`src/rtl/fifo_burst_reader.sv`:
```
// Read-side burst consumer for the dual-clock FIFO (showahead), framing bursts with sop/eop.
// Optional statistics counters are enabled with FIFO_BURST_READER_STATS_EN.
module fifo_burst_reader #(
  parameter int unsigned DWIDTH    = 8,
  parameter int unsigned AWIDTH    = 4,
  parameter int unsigned BURST_LEN = 4,
  parameter int unsigned TIMEOUT   = 16
) (
  input  logic              clk_i,
  input  logic              aclr_i,
  input  logic              rd_empty_i,
  input  logic [AWIDTH-1:0] rd_usedw_i,
  input  logic [DWIDTH-1:0] q_i,
  output logic              rd_req_o,
  output logic [DWIDTH-1:0] data_o,
  output logic              valid_o,
  input  logic              ready_i,
  output logic              sop_o,
  output logic              eop_o,
`ifdef FIFO_BURST_READER_STATS_EN
  output logic [15:0]       burst_cnt_o,
  output logic [15:0]       timeout_cnt_o,
`endif
  output logic              busy_o
);

  localparam int unsigned CntW = $clog2(TIMEOUT) + 1;
  localparam int unsigned RemW = AWIDTH + 1;
  localparam logic [RemW-1:0] BurstLen    = RemW'(BURST_LEN);
  localparam logic [CntW-1:0] TimeoutLast = CntW'(TIMEOUT - 1);

  typedef enum logic [1:0] {StIdle, StWait, StBurst} state_e;

  state_e            state_q, state_d;
  logic [CntW-1:0]   cnt_q, cnt_d;
  logic [RemW-1:0]   rem_q, rem_d;
  logic              first_q, first_d;
  logic [DWIDTH-1:0] data_q, data_d;
  logic              valid_q, valid_d;
  logic              sop_q, sop_d;
  logic              eop_q, eop_d;
  logic [RemW-1:0]   lvl;
  logic              full_avail;
  logic              pop;
  logic              accept;
  logic              timeout_start;

  // usedw wraps to 0 when the FIFO is completely full
  always_comb begin
    lvl = {1'b0, rd_usedw_i};
    if ((rd_usedw_i == '0) && !rd_empty_i) lvl = {1'b1, {AWIDTH{1'b0}}};
  end

  assign full_avail = (lvl >= BurstLen);
  assign accept     = valid_q & ready_i;

  always_comb begin
    state_d       = state_q;
    cnt_d         = cnt_q;
    rem_d         = rem_q;
    first_d       = first_q;
    pop           = 1'b0;
    timeout_start = 1'b0;
    unique case (state_q)
      StIdle: begin
        if (full_avail) begin
          state_d = StBurst;
          rem_d   = BurstLen;
          first_d = 1'b1;
        end else if (!rd_empty_i) begin
          state_d = StWait;
          cnt_d   = '0;
        end
      end
      StWait: begin
        if (rd_empty_i) begin
          state_d = StIdle;
        end else if (full_avail) begin
          state_d = StBurst;
          rem_d   = BurstLen;
          first_d = 1'b1;
        end else if (cnt_q == TimeoutLast) begin
          state_d       = StBurst;
          rem_d         = lvl;
          first_d       = 1'b1;
          timeout_start = 1'b1;
        end else begin
          cnt_d = cnt_q + CntW'(1);
        end
      end
      StBurst: begin
        // Pop only once the output register is free or being drained this cycle
        pop = (rem_q != '0) & ~rd_empty_i & (~valid_q | ready_i);
        if (pop) begin
          rem_d   = rem_q - RemW'(1);
          first_d = 1'b0;
          if (rem_q == RemW'(1)) state_d = StIdle;
        end else if (rem_q == '0) begin
          state_d = StIdle;
        end
      end
      default: state_d = StIdle;
    endcase
  end

  always_comb begin
    data_d  = data_q;
    valid_d = valid_q;
    sop_d   = sop_q;
    eop_d   = eop_q;
    if (pop) begin
      data_d  = q_i;
      valid_d = 1'b1;
      sop_d   = first_q;
      eop_d   = (rem_q == RemW'(1));
    end else if (accept) begin
      valid_d = 1'b0;
      sop_d   = 1'b0;
      eop_d   = 1'b0;
    end
  end

  always_ff @(posedge clk_i or negedge aclr_i) begin
    if (!aclr_i) begin
      state_q <= StIdle;
      cnt_q   <= '0;
      rem_q   <= '0;
      first_q <= 1'b0;
      data_q  <= '0;
      valid_q <= 1'b0;
      sop_q   <= 1'b0;
      eop_q   <= 1'b0;
    end else begin
      state_q <= state_d;
      cnt_q   <= cnt_d;
      rem_q   <= rem_d;
      first_q <= first_d;
      data_q  <= data_d;
      valid_q <= valid_d;
      sop_q   <= sop_d;
      eop_q   <= eop_d;
    end
  end

  assign rd_req_o = pop;
  assign data_o   = data_q;
  assign valid_o  = valid_q;
  assign sop_o    = sop_q;
  assign eop_o    = eop_q;
  assign busy_o   = (state_q != StIdle) | valid_q;

`ifdef FIFO_BURST_READER_STATS_EN
  logic [15:0] burst_cnt_q, timeout_cnt_q;

  always_ff @(posedge clk_i or negedge aclr_i) begin
    if (!aclr_i) begin
      burst_cnt_q   <= '0;
      timeout_cnt_q <= '0;
    end else begin
      if (accept && eop_q && (burst_cnt_q != 16'hFFFF)) burst_cnt_q <= burst_cnt_q + 16'd1;
      if (timeout_start && (timeout_cnt_q != 16'hFFFF)) timeout_cnt_q <= timeout_cnt_q + 16'd1;
    end
  end

  assign burst_cnt_o   = burst_cnt_q;
  assign timeout_cnt_o = timeout_cnt_q;
`endif

endmodule

```
`config.mk`:
```
export PLATFORM = asap7
export DESIGN_NAME = fifo_burst_reader
export DESIGN_NICKNAME = d
export VERILOG_FILES = /design/src/rtl/fifo_burst_reader.sv
export SDC_FILE = /design/constraint.sdc
export NUM_CORES = 1
export LEC_CHECK = 0
export BUFFER_PORTS_ARGS = -buffer_cell BUFx2_ASAP7_75t_R
export CAP_MARGIN = 20
export CORE_ASPECT_RATIO = 1.1
export CORE_UTILIZATION = 35
export CORNER = BC
export CTS_CLUSTER_SIZE = 24
export DETAILED_ROUTE_END_ITERATION = 7
export PLACE_DENSITY = 0.59
export SYNTH_ARGS = -nofsm -noshare
export SYNTH_HDL_FRONTEND = slang
export SYNTH_SLANG_ARGS = --single-unit
```
`constraint.sdc`:
```
# times in ps, capacitances in fF
create_clock -name clk_i -period 550 [get_ports clk_i]
set_input_delay 0 -clock clk_i [delete_from_list [all_inputs] [get_ports clk_i]]
set_output_delay 0 -clock clk_i [all_outputs]
set_load 2 [all_outputs]
```
# After elaboration in Yosys (flattened, before gate mapping)
# Cells that the tools add are included.
# word_totals
register_bits	24
inputBits	16
out_inout_bits	13
# classes
n_addsub	2
order_cmp	1
eq_ne	16
mux	33
bitwise_logic	7
reduce_logical	13
# ops
cell	count
2-to-1 mux 5 bit	11
2-to-1 mux 2 bit	8
case mux 5 bit (3 select lines)	1
inequality test 2 bit (second input constant)	7
inequality test 3 bit (second input constant)	4
2-to-1 mux 1 bit	10
case mux 5 bit (2 select lines)	1
case mux 2 bit (3 select lines)	1
AND reduction 6 bit	1
nonzero test 2 bit	3
adder 5 x 1 -> 5 bit (second input constant)	1
equality test 5 x 1 -> 1 bit (second input constant)	1
equality test 5 x 4 -> 1 bit (second input constant)	1
greater-or-equal comparator 5 x 3 -> 1 bit (second input constant)	1
zero test 5 bit	1
AND reduction 5 bit	1
nonzero test 5 bit	1
subtractor 5 x 1 -> 5 bit (second input constant)	1
zero test 4 bit	1
inequality test 4 bit (second input constant)	1
AND reduction 4 bit	1
bitwise AND 1 bit	3
case mux 1 bit (3 select lines)	1
nonzero test 3 bit	1
7 further kinds	9

# Depth between registers and ports, before layout
# Gate-level depths: netlist of run 1.
# depth
word_depth	7
ltp_mapped	7
mapped_depth_nobuf	5

# Worst setup path after synthesis of run 1
# OpenSTA, ideal clock, no wires.
# synth_path
path_type	register to register
startpoint	register cnt_q[1]
endpoint	register rem_q[0]
arrival_ps	174.3
slack_ps	361.0
stages_incl_launch_ff	6
synth_period_minus_slack_ps	189.0
path_cell_list	DFFASRHQNx1 > OR4x1 > OR3x1 > OA211x2 > NOR2x2 > OA21x2
# synth_via
elab_chain_len	3
# synth_rtl
element	line	source
from (decl)	35	logic [CntW-1:0] cnt_q, cnt_d;
from (signal assigned)	135	cnt_q <= cnt_d;
equality test 5 x 4 -> 1 bit	82	end else if (cnt_q == TimeoutLast) begin
inequality test 3 bit (no source line)	--	
AND reduction 5 bit (no source line)	--	
to (signal assigned)	136	rem_q <= rem_d;
to (decl)	36	logic [RemW-1:0] rem_q, rem_d;
# No other way between the ends.
# A chain may end at the register's enable or synchronous reset.

# Final worst setup path of run 1
# layout_path
startpoint	register state_q[1]
endpoint	output rd_req_o
# layout_via
elab_chain_len	2
# layout_rtl
element	line	source
from (decl)	34	state_e state_q, state_d;
from (signal assigned)	125	state_q <= StIdle;
from (signal assigned)	134	state_q <= state_d;
equality test 2 bit	64	unique case (state_q)
2-to-1 mux 1 bit	64	
to (decl)	14	output logic rd_req_o,
# No other way between the ends.

==> results.txt, run 1 <==
Via-to-Cell Ratio -> 5.65
core region area -> 53.9 um^2
share of total power in the clock network -> 0.086
mean post-synth cell area -> 0.136 um^2
setup TNS -> 0 ps
Initial Utilization -> 0.369
Pre-antenna DRT Iters -> 2
pin count of the biggest net entering global routing -> 25
post-synth top area share -> 0.458
GRT overflow -> 0
critical path class -> reg -> out
synthesized instance count -> 146
Layout area overhead -> 33.2%
post-synthesis xor/xnor area fraction -> 0.00807
Compound-Gate Fraction of Synth Area -> 0.202
M4 global-route usage -> 0.0159
die footprint -> 90.9 um^2
Final setup viols -> 0
Clock Latency Late Sink -> 37 ps
maximum VDD drop -> 1.82 mV
GR Layer Usage M3 -> 0.114
min Tclk post-route -> 259 ps
required time of the critical path -> 550 ps
Layout Nets -> 242
DR vias -> 1588
Tot GR Track Use -> 0.0552
post-synthesis sequential area ratio -> 0.458
clock tree buffer depth -> 2
io pins -> 29
Slew @ Worst Pin -> 141 ps
clk slew on worst S/H paths -> 31 ps
largest family of logic cells by synthesized area -> simple AND/OR/NAND/NOR gates
chip width -> 9.18 um
Sw Share -> 0.398
arrival time of the worst setup path -> 259 ps
Min-Delay Path Class -> in -> async
Final Wtd Congestion -> 0.507
Final Hold Viols -> 0
drt wl/cell -> 1.36 um
max frequency -> 3860 MHz
first-pass GRT wire length -> 673 um
synthesis-stage register bit count -> 24
Clock Sinks -> 24
clock skew -> 3.67 ps
Core Util, Final -> 0.491
root buf cell -> BUFx2
vias in the first global route -> 1514
Post-synth ARST share -> 1.00
layout cell share with drive strength beyond 1 -> 0.356
Max-cap violations -> 0
status -> finished, final reports clean
period utilization -> 0.471
RSZ-0062 raised after global routing -> no
hpwl dp -> 278 um
DR iter-0 viols -> 60
Area contributors post-synth -> DFFASRHQNx1 46%, AO21x1 7.0%, NOR2x1 7.0%
type of origin of the critical path -> flip-flop
Comb power frac -> 0.502
antenna viol nets, final -> 0
LEAKAGE -> 11.9 nW
final count of pins violating max slew -> 0
Mapped Area -> 19.9 um^2
row cnt -> 28
H-tree depth -> 1
Seq pwr share -> 0.412
WL final -> 382 um
Synth area leader -> DFFASRHQNx1
# DRC -> 0
YS warnings -> 1
top-count cell post-synth -> DFFASRHQNx1
top cells by count, synth -> 24 x DFFASRHQNx1, 23 x INVx1, 16 x AO21x1, 16 x NOR2x1, 8 x OR3x1
CP max FO -> 23
Pwr Density -> 12700 mW/mm^2
CP endpoint kind -> output pin
IO Port Bufs -> 28
internal power -> 0.000203 W
adder-cell share of the synthesized area -> 0
Top Usage Layer GRT -> M2
Sw Pwr -> 0.000134 W
die height -> 9.90 um
Simple-Gate Fraction of Synth Area -> 0.247
TritonCTS clock tree -> done
Diodes inserted -> 0
M2 GRT Util -> 0.121
total CTS buffers -> 3
Main synth FF type -> DFFASRHQNx1
Synth cell types -> 26
Relative slew margins -> 0.559
per-stage QoR:
step	power [W]	setup WS (ps)	instances	cell area, um^2	hold WS, ps
finish	0.000337	291	281	26.5	3.46
global route	0.000350	287	281	26.5	3.78
CTS	0.000338	295	281	26.5	4.04
detailed placement	0.000293	314	246	23.9	14.7
global placement	0.000291	317	246	23.9	14.0
floorplan	0.000265	361	169	20.9	-16.9
routing by layer:
metal  part of all wire  vias up  wire, um
M4                0.073       14        28
M1                    -      627         -
M6                    0        0         0
M7                    0        -         0
M3                 0.50       90       190
M2                 0.40      857       151
M5                0.031        0        12
worst max-delay path, cell delays in order (launching register included):
cell,delay [ps]
DFFASRHQNx1,63
INVx1,21
AND2x2,25
AND3x1,72
BUFx2,32
cell type report:
cell class              instances  area, um^2
clock buffers                   3       0.219
multi-input cells              91        9.08
flip-flops and latches         24        9.10
tie cells                      24        1.05
well taps                      56        1.63
clock inverters                 1      0.0729
fillers                       295        27.4
inverters                      23        1.01
repair buffers                 59        4.30
placed cells by master, fill, tap and decap left out, drive strengths merged:
cell       netlist  final
AND3             5      5
NOR2            17     17
OAI21            5      5
XNOR2            1      1
INV             23     24
TIEHI            1     24
AND5             1      1
OA31             1      1
AND4             7      7
OR2              4      4
OA211            2      2
AOI211           2      2
AO21            16     16
NAND2            2      2
AO32             2      2
OA21             4      4
OR4              4      4
BUF              7     62
OR3              8      8
AOI21            5      5
AND2             4      4
OR5              1      1
DFFASRHQN       24     24
repair_timing:
action | in CTS | in global routing
setup buffers | 0 | 0
gates resized for setup | 0 | 0
endpoints found under the hold margin | 36 | 0
hold buffers | 31 | 0
flip-flops by register name, summed over array words and instances (netlist names):
name / count
sop_o: 1
data_o: 8
valid_o: 1
eop_o: 1
first_q: 1
cnt_q: 5
state_q: 2
rem_q: 5
path summary, 6_finish.rpt:
check                                  startpoint                    end  slack [ps]  depth (start not counted)
max in group asynchronous                  aclr_i  data_o[2]$_DFFE_PN0P_         526                          4
min in group clk_i                  rd_usedw_i[0]   cnt_q[2]$_DFFE_PN0P_           9                          5
min reg2reg                  cnt_q[4]$_DFFE_PN0P_   cnt_q[4]$_DFFE_PN0P_          41                          1
max reg2reg                state_q[1]$_DFFE_PN0P_  data_o[5]$_DFFE_PN0P_         310                          6
min                                        aclr_i   rem_q[0]$_DFFE_PN0P_           3                          4
max                        state_q[1]$_DFFE_PN0P_               rd_req_o         291                          4
power groups by stage:
stage | Combinational (W) | Clock [W] | Sequential [W]
detailed placement | 0.000152 | 0 | 0.000141
finish | 0.000169 | 0.0000291 | 0.000139
global route | 0.000178 | 0.0000320 | 0.000141
floorplan | 0.000134 | 0 | 0.000131
global placement | 0.000151 | 0 | 0.000140
CTS | 0.000169 | 0.0000304 | 0.000139
logic make-up (layout without fill, tap and decap cells):
kind of cell           count (synthesis)  in the layout
other                                  1             24
AND/OR/NAND/NOR                       53             53
XOR/XNOR                               1              1
AO/OA/AOI/OAI                         37             37
buffers and inverters                 30             86
flip-flops                            24             24
(Power assumes the default switching activity.)
==> inputs of run 2 (changes only) <==
PLACE_DENSITY = 0.61   (was 0.59)
clock period = 230 ps   (was 550 ps; I/O delays follow)
==> results.txt, run 2 (synthesized netlist as in run 1, its figures left out) <==
Worst Slack Setup Final -> 10.4 ps
clock skew -> 3.17 ps
pre-CTS setup slack -> 37.8 ps
M2 WL -> 166 um
Pwr Density -> 30600 mW/mm^2
Final setup viols -> 0
DR WL M3 -> 172 um
TritonCTS clock tree -> done
buffers and inverters on the worst path -> 2
Diodes inserted -> 0
Pre-antenna DRT Iters -> 3
CP max-delay cell -> DFFASRHQNx1
FF/Latch Area -> 9.10 um^2
clock tree buffer depth -> 2
GRT overflow -> 0
Core Util, Final -> 0.502
LEAKAGE -> 12.5 nW
critical path class -> reg -> out
cell total after placement -> 251
chip width -> 9.18 um
layout cell share with drive strength beyond 1 -> 0.372
final count of pins violating max slew -> 0
type of origin of the critical path -> flip-flop
Layout Nets -> 248
arrival time of the worst setup path -> 220 ps
total CTS buffers -> 3
io pins -> 29
row cnt -> 28
root buf cell -> BUFx2
hpwl dp -> 277 um
die height -> 9.90 um
Min-Delay Path Class -> in -> async
crit-path cells -> AND4x1 > NAND2x1 > AND3x1 > BUFx6f > BUFx2
Tot GR Track Use -> 0.0538
Clock Latency Late Sink -> 37 ps
WL final -> 375 um
Final Hold Viols -> 0
required time of the critical path -> 230 ps
DR vias -> 1548
Final Wtd Congestion -> 0.494
core region area -> 53.9 um^2
Post-Layout Cell Count -> 287
CP endpoint kind -> output pin
H-tree depth -> 1
antenna viol nets, final -> 0
min Tclk post-route -> 220 ps
M4 wire len -> 30 um
Via-to-Cell Ratio -> 5.39
Worst path max stage delay -> 61 ps
CP max FO -> 18
Min Hold Slack -> 3.06 ps
multi-input logic area -> 9.08 um^2
FILL cells -> 310
clk slew on worst S/H paths -> 31 ps
die footprint -> 90.9 um^2
Largest register FFs -> 8
period utilization -> 0.955
IO Port Bufs -> 28
max frequency -> 4550 MHz
status -> finished, final reports clean
first-pass GRT wire length -> 653 um
Highest Signal Layer -> M5
# DRC -> 0
vias in the first global route -> 1496
RSZ-0062 raised after global routing -> no
drt wl/cell -> 1.31 um
CP delay by family, top -> simple AND/OR/NAND/NOR gates
Slew @ Worst Pin -> 77.6 ps
Layout area overhead -> 36.1%
Initial Utilization -> 0.369
setup TNS -> 0 ps
commonest non-fill, non-tap cell in the layout -> BUFx2
DR iter-0 viols -> 17
Max-cap violations -> 0
Clock Sinks -> 24
Relative slew margins -> 0.757
pin count of the biggest net entering global routing -> 25
maximum VDD drop -> 5.50 mV
most frequent cells in the layout -> 62 x BUFx2, 24 x DFFASRHQNx1, 24 x TIEHIx1
[run 2: cell types whose count changed in the layout (fill, tap and decap cells not counted)]
cell / change
BUFx3: +5
BUFx6f: +1
[run 2: routing by layer]
metal  vias up  global-route usage
M2         821               0.135
M5           0              0.0141
M6           0                   0
M1         639                   -
M7           -                   0
M3          82               0.100
M4           6              0.0132
[run 2: worst min-delay path, cell delays in order]
cell and delay [ps]:
BUFx2 10, BUFx2 11, BUFx2 11, BUFx2 36
[run 2: final cells by class]
type,instances,area share
timing repair buffer,65,0.181
tie,24,0.0388
clock inverter,1,0.00270
multi-input combinational,91,0.336
tap,56,0.0604
inverter,23,0.0372
sequential,24,0.336
clock buffer,3,0.00809
[run 2: per-stage QoR]
step | instance area (um^2) | total power (W)
2_1_floorplan | 20.9 | 0.000635
3_3_place_gp | 24.4 | 0.000717
3_5_place_dp | 24.4 | 0.000717
4_1_cts | 27.0 | 0.000825
5_1_grt | 27.0 | 0.000860
6_report | 27.0 | 0.000827
[run 2: path summary, 6_finish.rpt]
kind	from	to	slack (ps)	depth (start not counted)
max	rem_q[1]$_DFFE_PN0P_	rd_req_o	10	5
min	aclr_i	data_o[0]$_DFFE_PN0P_	3	4
max reg2reg	rem_q[1]$_DFFE_PN0P_	data_o[5]$_DFFE_PN0P_	23	7
min reg2reg	cnt_q[4]$_DFFE_PN0P_	cnt_q[4]$_DFFE_PN0P_	43	1
max in group asynchronous	aclr_i	rem_q[3]$_DFFE_PN0P_	207	4
min in group clk_i	rd_usedw_i[0]	cnt_q[2]$_DFFE_PN0P_	8	5
[run 2: power breakdown]
group	total, W	internal (W)	switching (W)	leakage (nW)
Combinational	0.000445	0.000235	0.000210	9.62
Sequential	0.000312	0.000248	0.0000643	2.72
Clock	0.0000706	0.0000205	0.0000502	0.179
Total	0.000827	0.000503	0.000324	12.5
[run 2: what timing repair did]
item / 4_1_cts / 5_1_grt
setup endpoints to repair: 0 / 1
endpoints found under the hold margin: 36 / 0
setup buffers: 0 / 1
resized for setup: 0 / 0
hold buffers: 31 / 0
==> inputs of run 3 (changes only) <==
PLACE_DENSITY = 0.59   (was 0.61)
SLEW_MARGIN = 20   (was not set)
clock period = 250 ps   (was 230 ps; I/O delays follow)
==> results.txt, run 3 (synthesized netlist as in run 1, its figures left out) <==
status -> finished, final reports clean
most frequent cells in the layout -> 62 x BUFx2, 24 x DFFASRHQNx1, 24 x TIEHIx1
hpwl dp -> 277 um
die footprint -> 90.9 um^2
Highest Signal Layer -> M5
# DRC -> 0
vias in the first global route -> 1459
chip width -> 9.18 um
die height -> 9.90 um
clock tree buffer depth -> 2
RSZ-0062 raised after global routing -> no
critical path class -> reg -> out
Pre-antenna DRT Iters -> 2
io pins -> 29
Sw Pwr -> 0.000297 W
pin count of the biggest net entering global routing -> 25
arrival time of the worst setup path -> 232 ps
maximum VDD drop -> 4.19 mV
M2 WL -> 162 um
total CTS buffers -> 3
clk slew on worst S/H paths -> 31 ps
Sw Share -> 0.399
DR WL M3 -> 184 um
Clock Sinks -> 24
CP max FO -> 20
clock skew -> 3.31 ps
Relative slew margins -> 0.755
Tot GR Track Use -> 0.0530
Final Wtd Congestion -> 0.530
Worst setup endpoint -> rd_req_o
Largest register FFs -> 8
LEAKAGE -> 12.0 nW
H-tree depth -> 1
M4 wire len -> 27 um
Via-to-Cell Ratio -> 5.55
period utilization -> 0.926
share of total power in the clock network -> 0.087
Pwr Density -> 28000 mW/mm^2
drt wl/cell -> 1.37 um
max frequency -> 4320 MHz
core region area -> 53.9 um^2
Worst setup startpoint -> state_q[1]$_DFFE_PN0P_
required time of the critical path -> 250 ps
FILL cells -> 301
internal power -> 0.000447 W
layout cell share with drive strength beyond 1 -> 0.358
Slew @ Worst Pin -> 78.4 ps
Layout Nets -> 243
row cnt -> 28
TritonCTS clock tree -> done
Final Hold Viols -> 0
CP endpoint kind -> output pin
Seq pwr share -> 0.411
root buf cell -> BUFx2
Worst R2R End -> data_o[7]$_DFFE_PN0P_
IO Port Bufs -> 28
GRT overflow -> 0
final count of pins violating max slew -> 0
worst r2r path cells -> 6
type of origin of the critical path -> flip-flop
Layout area overhead -> 33.6%
DR vias -> 1564
Final setup viols -> 0
CTS resizes -> 0
Min-Delay Path Class -> in -> async
Final Power -> 0.000744 W
Initial Utilization -> 0.369
min Tclk post-route -> 232 ps
Diodes inserted -> 0
DR iter-0 viols -> 63
Max-cap violations -> 0
WL final -> 385 um
r2r setup slk -> 35 ps
Comb power frac -> 0.502
antenna viol nets, final -> 0
setup TNS -> 0 ps
R2R Path Start -> state_q[1]$_DFFE_PN0P_
commonest non-fill, non-tap cell in the layout -> BUFx2
Clock Latency Late Sink -> 37 ps
first-pass GRT wire length -> 645 um
==> run 3: cell count changes in the layout (fill, tap and decap cells not counted) <==
cell / before / now
BUFx3: 5 / 1
BUFx6f: 1 / 0
==> run 3: worst min-delay path by stage <==
stage | start | end | slack [ps]
6_report | aclr_i | rem_q[1]$_DFFE_PN0P_ | 3
5_1_grt | aclr_i | cnt_q[0]$_DFFE_PN0P_ | 4
4_1_cts | aclr_i | rem_q[1]$_DFFE_PN0P_ | 4
3_5_place_dp | aclr_i | rem_q[1]$_DFFE_PN0P_ | 14
3_3_place_gp | aclr_i | rem_q[4]$_DFFE_PN0P_ | 14
2_1_floorplan | aclr_i | cnt_q[0]$_DFFE_PN0P_ | -17
==> run 3: layout make-up <==
cell class	instances	area (um^2)	share of cell area
tie	24	1.05	0.0395
sequential	24	9.10	0.343
inverter	23	1.01	0.0379
clock buffer	3	0.219	0.00824
timing repair buffer	60	4.39	0.165
clock inverter	1	0.0729	0.00275
multi-input combinational	91	9.08	0.342
tap	56	1.63	0.0615
==> run 3: stage by stage <==
stage | instance area [um^2] | hold WS, ps | cells | util | worst slack, ps
4_1_cts | 26.6 | 4.13 | 282 | 0.493 | 19.6
3_5_place_dp | 24.0 | 14.4 | 247 | 0.445 | 49.4
6_report | 26.6 | 2.99 | 282 | 0.493 | 18.5
2_1_floorplan | 20.9 | -16.9 | 169 | - | 61.0
5_1_grt | 26.6 | 4.43 | 282 | 0.493 | 9.89
3_3_place_gp | 24.0 | 13.9 | 247 | 0.445 | 49.5
==> run 3: worst max-delay path, stage by stage, from the launching register on <==
cell and delay, ps:
DFFASRHQNx1 63, INVx1 21, AND2x2 25, AND3x1 27
BUFx3 32, BUFx2 23
==> run 3: routing by layer <==
layer,vias to the layer above,track usage
M1,629,-
M2,848,0.120
M3,77,0.107
M4,10,0.0141
M5,0,0.0169
M6,0,0
M7,-,0
==> run 3: power groups by stage <==
stage	combinational [W]	sequential, W	clock, W
global route	0.000390	0.000311	0.0000698
global placement	0.000334	0.000308	0
detailed placement	0.000336	0.000309	0
finish	0.000373	0.000306	0.0000646
floorplan	0.000295	0.000289	0
CTS	0.000373	0.000305	0.0000666
==> run 3: repair_timing <==
| action | 4_1_cts | 5_1_grt |
|---|---|---|
| setup buffers | 0 | 0 |
| hold endpoints to repair | 36 | 0 |
| hold buffers | 31 | 0 |
